**src/rtl/cut_pattern_sequencer.sv**
```systemverilog
// LFSR-driven pattern sequencer for a 32-in/32-out combinational CUT; folds CUT responses into a MISR.
// Optional golden-signature comparator is built when CUT_SEQ_GOLDEN_CMP_EN is defined.
module cut_pattern_sequencer #(
  parameter int unsigned      WIDTH  = 32,
  parameter int unsigned      CNT_W  = 16,
  parameter int unsigned      SETTLE = 2,
  parameter logic [WIDTH-1:0] POLY   = WIDTH'(32'h04C11DB7)
) (
  input  logic             clk,
  input  logic             rst_n,
  input  logic             start,
  input  logic [CNT_W-1:0] num_patterns,
  input  logic [WIDTH-1:0] seed,
  output logic [WIDTH-1:0] cut_in,
  input  logic [WIDTH-1:0] cut_out,
  output logic             busy,
  output logic             done,
  output logic [CNT_W-1:0] pat_count,
  output logic [WIDTH-1:0] signature
`ifdef CUT_SEQ_GOLDEN_CMP_EN
  ,
  input  logic [WIDTH-1:0] golden,
  output logic             pass
`endif
);

  localparam int unsigned       SCNT_W      = (SETTLE > 1) ? $clog2(SETTLE) : 1;
  localparam logic [SCNT_W-1:0] SETTLE_LAST = SCNT_W'(SETTLE - 1);

  typedef enum logic [1:0] {
    S_IDLE,
    S_APPLY,
    S_CAPTURE,
    S_DONE
  } state_e;

  state_e            state_q, state_d;
  logic [WIDTH-1:0]  lfsr_q, lfsr_d;
  logic [WIDTH-1:0]  misr_q, misr_d;
  logic [CNT_W-1:0]  cnt_q, cnt_d;
  logic [CNT_W-1:0]  target_q, target_d;
  logic [SCNT_W-1:0] settle_q, settle_d;
`ifdef CUT_SEQ_GOLDEN_CMP_EN
  logic              pass_q, pass_d;
`endif

  // One Galois shift step; LFSR and MISR share the same polynomial.
  function automatic logic [WIDTH-1:0] galois_step(input logic [WIDTH-1:0] v);
    return {v[WIDTH-2:0], 1'b0} ^ (v[WIDTH-1] ? POLY : '0);
  endfunction

  always_comb begin
    // NOTE: every signal written here gets a default first, so no path leaves it unassigned (no latch).
    state_d  = state_q;
    lfsr_d   = lfsr_q;
    misr_d   = misr_q;
    cnt_d    = cnt_q;
    target_d = target_q;
    settle_d = settle_q;

    unique case (state_q)
      S_IDLE: begin
        if (start) begin
          misr_d = '0;
          cnt_d  = '0;
          if (num_patterns != '0) begin
            target_d = num_patterns;
            lfsr_d   = (seed == '0) ? WIDTH'(1) : seed;
            settle_d = '0;
            state_d  = S_APPLY;
          end else begin
            state_d = S_DONE;
          end
        end
      end

      S_APPLY: begin
        if (settle_q == SETTLE_LAST) begin
          settle_d = '0;
          state_d  = S_CAPTURE;
        end else begin
          settle_d = settle_q + 1'b1;
        end
      end

      S_CAPTURE: begin
        misr_d = galois_step(misr_q) ^ cut_out;
        cnt_d  = cnt_q + 1'b1;
        if (cnt_d == target_q) begin
          state_d = S_DONE;
        end else begin
          lfsr_d  = galois_step(lfsr_q);
          state_d = S_APPLY;
        end
      end

      S_DONE: state_d = S_IDLE;

      default: state_d = S_IDLE;
    endcase
  end

`ifdef CUT_SEQ_GOLDEN_CMP_EN
  // Verdict is taken from the final signature on the edge that enters DONE, so it is valid with done.
  always_comb begin
    pass_d = pass_q;
    if (state_q == S_IDLE && start) begin
      pass_d = 1'b0;
    end
    if (state_d == S_DONE && state_q != S_DONE) begin
      pass_d = (misr_d == golden);
    end
  end
`endif

  always_ff @(posedge clk) begin
    // NOTE: state registers use non-blocking assignments so every register sees pre-edge values.
    if (!rst_n) begin
      state_q  <= S_IDLE;
      lfsr_q   <= '0;
      misr_q   <= '0;
      cnt_q    <= '0;
      target_q <= '0;
      settle_q <= '0;
`ifdef CUT_SEQ_GOLDEN_CMP_EN
      pass_q   <= 1'b0;
`endif
    end else begin
      state_q  <= state_d;
      lfsr_q   <= lfsr_d;
      misr_q   <= misr_d;
      cnt_q    <= cnt_d;
      target_q <= target_d;
      settle_q <= settle_d;
`ifdef CUT_SEQ_GOLDEN_CMP_EN
      pass_q   <= pass_d;
`endif
    end
  end

  assign cut_in    = lfsr_q;
  assign signature = misr_q;
  assign pat_count = cnt_q;
  assign busy      = (state_q == S_APPLY) || (state_q == S_CAPTURE);
  assign done      = (state_q == S_DONE);
`ifdef CUT_SEQ_GOLDEN_CMP_EN
  assign pass      = pass_q;
`endif

endmodule

```
**config.mk**
```make
export PLATFORM = ihp-sg13g2
export DESIGN_NAME = cut_pattern_sequencer
export DESIGN_NICKNAME = d
export VERILOG_FILES = /design/src/rtl/cut_pattern_sequencer.sv
export SDC_FILE = /design/constraint.sdc
export NUM_CORES = 1
export LEC_CHECK = 0
export BUFFER_PORTS_ARGS = -buffer_cell sg13g2_buf_2
export CORE_UTILIZATION = 60
export DETAILED_ROUTE_END_ITERATION = 12
export HOLD_SLACK_MARGIN = 0.06
export PLACE_DENSITY = 0.88
export SLEW_MARGIN = 0
export SYNTH_ARGS = -nofsm -noshare
export SYNTH_HDL_FRONTEND = slang
export SYNTH_SLANG_ARGS = --single-unit
```
**constraint.sdc**
```tcl
create_clock -name clk -period 3 [get_ports clk]
set_input_delay 0.6 -clock clk [delete_from_list [all_inputs] [get_ports clk]]
set_output_delay 0.6 -clock clk [all_outputs]
set_load 0.03 [all_outputs]
```
==> results of run 1 <==
==> worst paths after layout <==
path | endpoint | from | cells after the start
max reg2reg | cut_in[15]$_SDFFE_PN0P_ | pat_count[0]$_SDFFE_PN0P_ | 10
min | target_q[9]$_SDFFE_PN0P_ | target_q[9]$_SDFFE_PN0P_ | 2
max | cut_in[15]$_SDFFE_PN0P_ | pat_count[0]$_SDFFE_PN0P_ | 10
min reg2reg | target_q[9]$_SDFFE_PN0P_ | target_q[9]$_SDFFE_PN0P_ | 2
==> worst reg2reg max path: stages (launching register included) <==
cell and delay (ns):
dfrbpq_1 0.21, buf_1 0.14, and4_1 0.28, nand4_1 0.37, mux2_1 0.23, a22oi_1 0.34, buf_1 0.26, buf_1 0.18
nand3_1 0.11, mux2_1 0.13, nand3_1 0.04
==> final cells by class <==
type	count	area, µm²	area share
clock buffer	17	749.3	0.05052
multi-input combinational	579	6256	0.4218
timing repair buffer	252	2128	0.1435
clock inverter	13	70.76	0.004771
inverter	11	59.88	0.004037
sequential	99	4850	0.3270
tie	99	718.5	0.04844
==> cell usage after synthesis <==
| master | n |
|---|---|
| nand3_1 | 129 |
| dfrbpq_1 | 99 |
| mux2_1 | 57 |
| buf_1 | 52 |
| nor2_1 | 52 |
| xnor2_1 | 51 |
| nand2b_1 | 49 |
| a21oi_1 | 40 |
| nand2_1 | 40 |
| a22oi_1 | 35 |
| o21ai_1 | 33 |
| xor2_1 | 28 |
| nand4_1 | 17 |
| nor4_1 | 13 |
| buf_8 | 12 |
| inv_1 | 11 |
| nand3b_1 | 8 |
| nor3_1 | 8 |
| a21o_1 | 7 |
| buf_2 | 7 |
| buf_4 | 5 |
| or3_1 | 4 |
| and2_1 | 2 |
| and4_1 | 2 |
| nor2b_1 | 1 |
| nor3_2 | 1 |
| nor4_2 | 1 |
| or4_1 | 1 |
| tiehi | 1 |
==> per-stage QoR <==
| step | power [W] | setup slack, ns | cells | cell area (µm²) |
|---|---|---|---|---|
| after floorplan | 0.002276 | 1.309 | 864 | 12680 |
| after global placement | 0.002421 | 0.7566 | 1040 | 14010 |
| after detailed placement | 0.002432 | 0.6685 | 1040 | 14010 |
| after CTS | 0.003646 | 0.6274 | 1070 | 14830 |
| after global routing | 0.003751 | 0.4305 | 1070 | 14830 |
| final | 0.003632 | 0.5872 | 1070 | 14830 |
==> metal layers <==
| metal | vias to the layer above | wire length (µm) | global-route usage |
|---|---|---|---|
| Metal5 | - | 13 | 0 |
| Metal4 | 4 | 1105 | 0.0008744 |
| Metal2 | 2871 | 14640 | 0.3119 |
| Metal3 | 196 | 10030 | 0.1510 |
| Metal1 | 3259 | - | - |
==> logic make-up after synthesis <==
group / Yosys count / synth area share
compound gates: 115 / 0.09449
buf+inv: 87 / 0.07156
other cells: 1 / 0.0006064
xor+xnor: 79 / 0.09581
simple gates: 328 / 0.2459
mux: 57 / 0.08641
flops: 99 / 0.4052
==> sequential cells by signal (all words and copies together), names as in the netlist <==
name / count
state_q: 2
signature: 32
cut_in: 32
target_q: 16
pat_count: 16
settle_q: 1
==> where the power goes <==
| group | internal [W] | switching [W] | total [W] |
|---|---|---|---|
| Clock | 0.000810 | 0.000397 | 0.00121 |
| Sequential | 0.00189 | 0.0000527 | 0.00194 |
| Combinational | 0.000195 | 0.000290 | 0.000485 |
| Total | 0.00289 | 0.000740 | 0.00363 |
==> cells in the final DEF, fill, tap and decap left out, drive strengths merged <==
master	n
a21o	7
a21oi	40
a22oi	35
and2	2
and4	2
buf	269
dfrbpq	99
inv	24
mux2	57
nand2	40
nand2b	49
nand3	129
nand3b	8
nand4	17
nor2	52
nor2b	1
nor3	9
nor4	14
o21ai	33
or3	4
or4	1
tiehi	99
xnor2	51
xor2	28
==> reports/qor.yml, run 1 <==
outcome: "complete, but fails checks"
failed_checks: "fanout limit"
clk_latency_ns: 0.29
relSlewSlack: 0.8112
route.detailed.drc: 0
die_x_um: 176.2
post-cts-setup-buffers: 0
tightest_slew_ns: 0.4735
synthCells: 766
initial_core_util: 0.6254
r2r_slack_ns: 0.59
worstPathArrival_ns: 2.58
via_per_inst: 5.916
cts_buffers: 17
grt_setup_unrepaired: "false"
clock-sinks: 99
end_kind: "flop"
timing.final.crit_share: 0.8043
globalplace.congestion: 0.4945
cts_hold_buf: 0
synth_area_leaders: "dfrbpq_1 (41%), nand3_1 (9.8%), mux2_1 (8.6%)"
slew_viol_final: 0
cpLargestDelayFamily: "simple AND/OR/NAND/NOR gates"
drt_iter0_drc: 403
leakage_nw: 368.3
wl_um: 25790
dp_hpwl_um: 20420
die_h_um: 176.2
yosysWarnings: 1
clk_path_buf_depth: 2
antenna_found_initial: 0
grt_pass1_wl_um: 40390
postLayoutCoreUtil: 0.7750
synthDistinctLibCells: 29
cts_resized: 0
root_buffer: "buf_8"
grt_pass1_vias: 6131
critPathBufInv: 3
tapCellCount: 0
crit_path_max_fanout: 8
fillCellCount: 812
worst_hold_path_type: "flop to flop"
ys_ff_latch: 99
p_per_area_nw_per_um2: 244.9
cts_tree: "built"
cp_slowest_cell: "nand4_1"
ir_drop_uv: 5976
fmax_mhz: 414.4
portBuffers: 164
std_cell_rows: 36
overflow: 0
vias: 6330
drive_gt1_frac: 0.1720
path_class: "flop to flop"
max_stage_delay_ns: 0.37
crit_path_start_kind: "flop"
wl_per_cell_um: 24.10
setup_viol: 0
crit_chain: "buf_1, and4_1, nand4_1, mux2_1, a22oi_1, buf_1, buf_1, nand3_1, mux2_1, nand3_1"
maxCapViolations: 0
core_region_area_um2: 19140
clk_pin_slew_ns: 0.03
antenna_left: 0
syn_avg_cell_area_um2: 15.63
holdWs_ns: 0.3151
synth_seq_area_share: 0.4052
cp.required_ns: 3.17
grt_max_degree: 17
hold_viol_final: 0
fin_tns_setup_ns: 0
netlist_area_um2: 11970
yosys.area.top_type_share: 0.4052
layout.nets: 1142
dieArea_um2: 31060
htree_num_levels: 4
dr.pass1.iters: 5
crit_top_cell: "buf_1"
drv_fanout: 1
io_pins: 165
yosys.area.top_type: "dfrbpq_1"
grtUsageTotal: 0.1112
diodes: 0
period_needed_ns: 2.413
fin_skew_ns: 0.003006
area_delta_synth_final_pct: 23.92
No activity file was read; power rests on OpenSTA's default activity.
==> inputs of run 2 (changes only) <==
--- a/config.mk
+++ b/config.mk
@@ -6,10 +6,10 @@
 export NUM_CORES = 1
 export LEC_CHECK = 0
 export BUFFER_PORTS_ARGS = -buffer_cell sg13g2_buf_2
-export CORE_UTILIZATION = 60
+export CORE_UTILIZATION = 56
 export DETAILED_ROUTE_END_ITERATION = 12
 export HOLD_SLACK_MARGIN = 0.06
-export PLACE_DENSITY = 0.88
+export PLACE_DENSITY = 0.83
 export SLEW_MARGIN = 0
 export SYNTH_ARGS = -nofsm -noshare
 export SYNTH_HDL_FRONTEND = slang
==> constraint.sdc (replaced) <==
create_clock -name clk -period 2.45 [get_ports clk]
set_input_delay 0.49 -clock clk [delete_from_list [all_inputs] [get_ports clk]]
set_output_delay 0.49 -clock clk [all_outputs]
set_load 0.03 [all_outputs]
==> reports/qor.yml, run 2 (synthesis gave the netlist of run 1 again) <==
fin_ws_ns: 0.3726
fin_tns_setup_ns: 0
setup_viol: 0
dp_cells: 1044
cts_hold_buf: 0
drt-metal2-wl_um: 13840
clock-sinks: 99
crit_path_max_fanout: 8
relSlewSlack: 0.8250
end_kind: "flop"
crit_chain: "and4_1, nand4_1, mux2_1, a22oi_1, buf_2, buf_1, nand3_1, mux2_1, nand3_1"
ir_drop_uv: 4173
cts_buffers: 17
grtUsageTotal: 0.1047
core_region_area_um2: 20960
antenna_left: 0
clk_latency_ns: 0.30
std_cell_rows: 38
htree_num_levels: 4
area_delta_synth_final_pct: 24.28
io_pins: 165
root_buffer: "buf_8"
post-cts-setup-buffers: 0
dr.pass1.iters: 4
fin_skew_ns: 0.003197
grt_pass1_wl_um: 40250
p_clk_frac: 0.334
p_sw_w: 0.0009134
startpoint: "pat_count[1]$_SDFFE_PN0P_"
final_common_cell: "buf_2"
grt_pass1_vias: 6113
layout.nets: 1146
cpLargestDelayFamily: "simple AND/OR/NAND/NOR gates"
tightest_slew_ns: 0.4387
comb_power_share: 0.133
portBuffers: 164
leakage_nw: 474.0
grt_max_degree: 17
timing.critical_path.to: "cut_in[28]$_SDFFE_PN0P_"
wl_per_cell_um: 23.66
place_worst_setup_slack_ns: 0.3813
cts_tree: "built"
antenna_found_initial: 0
dp_hpwl_um: 20270
dr_wl_metal3_um: 10520
fmax_mhz: 481.4
cp.depth: 9
dieArea_um2: 32830
vias: 6180
r2r_start: "pat_count[1]$_SDFFE_PN0P_"
die_h_um: 181.2
p_per_area_nw_per_um2: 299.8
cp.required_ns: 2.63
tapCellCount: 0
maxCapViolations: 0
initial_core_util: 0.5711
wl_um: 25410
drive_gt1_frac: 0.1760
dr_wl_metal4_um: 1032
globalplace.congestion: 0.5466
grt_setup_unrepaired: "false"
layout_common_cells: "buf_2 (169), nand3_1 (129), dfrbpq_1 (99), tiehi (99), buf_1 (86)"
worstPathArrival_ns: 2.26
drv_fanout: 1
cellInternalPower_w: 0.003547
max_stage_delay_ns: 0.32
failed_checks: "fanout limit"
hold_viol_final: 0
outcome: "complete, but fails checks"
seq_power_share: 0.532
die_x_um: 181.2
cp_slowest_cell: "nand4_1"
swShare: 0.2048
diodes: 0
crit_path_start_kind: "flop"
via_per_inst: 5.754
timing.final.crit_share: 0.8479
critPathBufInv: 2
overflow: 0
clk_path_buf_depth: 2
final_cells: 1074
rr_endpoint: "cut_in[28]$_SDFFE_PN0P_"
rr_worst_depth: 9
slew_viol_final: 0
period_needed_ns: 2.077
worst_hold_path_type: "flop to flop"
cts_resized: 0
drt_iter0_drc: 432
path_class: "flop to flop"
r2r_slack_ns: 0.37
route.detailed.drc: 0
clk_pin_slew_ns: 0.03
==> run 2: worst reg2reg max path, stage by stage, from the launching register on <==
cell and delay (ns):
dfrbpq_1 0.26, and4_1 0.32, nand4_1 0.32, mux2_1 0.21
a22oi_1 0.21, buf_2 0.19, buf_1 0.15, nand3_1 0.12
mux2_1 0.13, nand3_1 0.04
==> run 2: per-stage QoR <==
| step | instance area (µm²) | utilization | total power [W] | hold slack [ns] |
|---|---|---|---|---|
| after detailed placement | 14060 | 0.6706 | 0.002983 | 0.3083 |
| final | 14880 | 0.7097 | 0.004460 | 0.3127 |
| after CTS | 14880 | 0.7097 | 0.004482 | 0.3163 |
| after global routing | 14880 | 0.7097 | 0.004620 | 0.3397 |
| after floorplan | 12680 | - | 0.002787 | 0.2910 |
| after global placement | 14060 | 0.6706 | 0.002971 | 0.3067 |
==> run 2: power by group through the flow <==
stage          Clock (W)  Combinational [W]  Sequential, W
2_1_floorplan          0           0.000348        0.00244
3_3_place_gp           0           0.000579        0.00239
3_5_place_dp           0           0.000589        0.00239
4_1_cts          0.00152           0.000593        0.00237
5_1_grt          0.00158           0.000655        0.00238
6_report         0.00149           0.000595        0.00237
==> run 2: worst min path at each step <==
stage                                   startpoint                  endpoint  slack (ns)  cells after the start
final                     target_q[5]$_SDFFE_PN0P_  target_q[5]$_SDFFE_PN0P_        0.31                      2
after detailed placement  target_q[5]$_SDFFE_PN0P_  target_q[5]$_SDFFE_PN0P_        0.31                      2
after global routing      target_q[6]$_SDFFE_PN0P_  target_q[6]$_SDFFE_PN0P_        0.34                      2
after global placement    target_q[7]$_SDFFE_PN0P_  target_q[7]$_SDFFE_PN0P_        0.31                      2
after floorplan           target_q[9]$_SDFFE_PN0P_  target_q[9]$_SDFFE_PN0P_        0.29                      2
after CTS                 target_q[5]$_SDFFE_PN0P_  target_q[5]$_SDFFE_PN0P_        0.32                      2
==> run 2: per-layer routing <==
layer,part of all wire,vias to the layer above,global-route usage
Metal1,-,3265,-
Metal4,0.041,4,0.002733
Metal3,0.41,168,0.1515
Metal5,0.00063,-,0
Metal2,0.54,2743,0.2800
==> run 2: layout make-up <==
class | count | area [µm²]
Inverter | 11 | 59.88
Tie cell | 99 | 718.5
Fill cell | 1003 | 6084
Clock buffer | 17 | 749.3
Sequential cell | 99 | 4850
Clock inverter | 13 | 70.76
Multi-Input combinational cell | 579 | 6256
Timing Repair Buffer | 256 | 2172
==> inputs of run 3 (changes only) <==
==> constraint.sdc (replaced) <==
create_clock -name clk -period 1.95 [get_ports clk]
set_input_delay 0.39 -clock clk [delete_from_list [all_inputs] [get_ports clk]]
set_output_delay 0.39 -clock clk [all_outputs]
set_load 0.03 [all_outputs]
==> reports/qor.yml, run 3 (synthesis gave the netlist of run 1 again) <==
dieArea_um2: 32830
tightest_slew_ns: 0.4820
wl_per_cell_um: 23.56
tapCellCount: 0
comb_power_share: 0.136
globalplace.congestion: 0.5428
portBuffers: 164
fin_skew_ns: 0.006119
htree_num_levels: 4
overflow: 0
grtUsageTotal: 0.1038
io_pins: 165
r2r_slack_ns: 0.14
vias: 6259
p_clk_frac: 0.334
clk_latency_ns: 0.30
slew_viol_final: 0
cts_buffers: 17
ff_latch_area_um2: 4852
leakage_nw: 466.4
grt_max_degree: 17
grt_pass1_vias: 6374
seq_power_share: 0.530
layout_common_cells: "buf_2 (175), nand3_1 (129), tiehi (99)"
drv_fanout: 1
fillCellCount: 986
dr.pass1.iters: 4
ir_drop_uv: 5949
drive_gt1_frac: 0.1856
path_class: "flop to flop"
crit_path_max_fanout: 8
p_sw_w: 0.001162
final_common_cell: "buf_2"
diodes: 0
via_per_inst: 5.779
clock-sinks: 99
die_x_um: 181.2
grt_util_metal2: 0.2669
grt_setup_unrepaired: "false"
fin_ws_ns: 0.1385
swShare: 0.2064
layout.nets: 1155
route.detailed.drc: 0
fmax_mhz: 552.0
multi_input_area_um2: 6263
fin_tns_setup_ns: 0
rr_endpoint: "cut_in[12]$_SDFFE_PN0P_"
std_cell_rows: 38
core_region_area_um2: 20960
hold_start: "num_patterns[13]"
p_per_area_nw_per_um2: 375.1
rr_worst_depth: 9
clk_pin_slew_ns: 0.03
clk_path_buf_depth: 2
crit_path_start_kind: "flop"
power_w: 0.005630
timing.final.crit_share: 0.9290
place_worst_setup_slack_ns: 0.05619
min_delay_path_depth: 3
maxCapViolations: 0
grt.metal4_usage: 0.004783
die_h_um: 181.2
cp.required_ns: 2.12
worstPathArrival_ns: 1.99
initial_core_util: 0.5711
period_needed_ns: 1.811
min_to: "target_q[13]$_SDFFE_PN0P_"
worst_hold_path_type: "input pin to flop"
holdWs_ns: 0.2711
grt.metal3_usage: 0.1570
root_buffer: "buf_8"
relSlewSlack: 0.8078
outcome: "complete, but fails checks"
setup_viol: 0
wl_um: 25510
end_kind: "flop"
hold_viol_final: 0
busiest_layer: "Metal2"
grt_pass1_wl_um: 40800
antenna_found_initial: 0
cts_hold_buf: 0
drt_iter0_drc: 411
cellInternalPower_w: 0.004468
r2r_start: "pat_count[6]$_SDFFE_PN0P_"
antenna_left: 0
cts_tree: "built"
failed_checks: "fanout limit"
dp_hpwl_um: 20190
area_delta_synth_final_pct: 25.39
## run 3: changes by cell type in the layout (fill, tap and decap cells not counted), sizes merged
cell and delta:
buf +9
## run 3: through the flow
step,util,instance area (µm²),std cells
floorplan,-,12680,864
detailed placement,0.6757,14160,1051
global route,0.7161,15010,1083
global placement,0.6757,14160,1051
CTS,0.7149,14980,1081
finish,0.7161,15010,1083
## run 3: worst max-delay path by stage
| stage | from | end | slack [ns] | depth (start not counted) |
|---|---|---|---|---|
| global placement | pat_count[3]$_SDFFE_PN0P_ | cut_in[21]$_SDFFE_PN0P_ | 0.12 | 10 |
| finish | pat_count[6]$_SDFFE_PN0P_ | cut_in[12]$_SDFFE_PN0P_ | 0.14 | 9 |
| floorplan | pat_count[3]$_SDFFE_PN0P_ | cut_in[10]$_SDFFE_PN0P_ | 0.26 | 11 |
| CTS | pat_count[3]$_SDFFE_PN0P_ | cut_in[23]$_SDFFE_PN0P_ | 0.03 | 10 |
| detailed placement | pat_count[3]$_SDFFE_PN0P_ | cut_in[23]$_SDFFE_PN0P_ | 0.06 | 10 |
| global route | pat_count[6]$_SDFFE_PN0P_ | cut_in[19]$_SDFFE_PN0P_ | 0.0007 | 8 |
## run 3: power groups by stage
stage	sequential, W	clock [W]	combinational (W)
4_1_cts	0.00298	0.00191	0.000763
2_1_floorplan	0.00306	0	0.000438
3_3_place_gp	0.00300	0	0.000745
5_1_grt	0.00299	0.00199	0.000838
3_5_place_dp	0.00301	0	0.000757
6_report	0.00298	0.00188	0.000766
## run 3: final cells by class
| cell class | count | share of cell area |
|---|---|---|
| Clock buffer | 17 | 0.04993 |
| Clock inverter | 13 | 0.004715 |
| Inverter | 11 | 0.003989 |
| Multi-Input combinational cell | 579 | 0.4173 |
| Sequential cell | 99 | 0.3233 |
| Tie cell | 99 | 0.04787 |
| Timing Repair Buffer | 265 | 0.1529 |
## run 3: timing repair
item | in CTS | in global routing
endpoints found under the setup margin | 0 | 32
resized for setup | 0 | 3
setup buffers | 0 | 2
## run 3: critical path: stages, from the launching register on
cell and delay (ns):
dfrbpq_1 0.26, nand4_1 0.28, or4_1 0.29, mux2_1 0.15, a22oi_1 0.14, buf_8 0.12, buf_2 0.13, nand3_1 0.13
mux2_1 0.14, nand3_1 0.04
## run 3: metal layers
metal	vias to the layer above	wire length (µm)
Metal1	3281	-
Metal2	2768	13530
Metal3	208	10820
Metal4	2	1159
Metal5	-	1
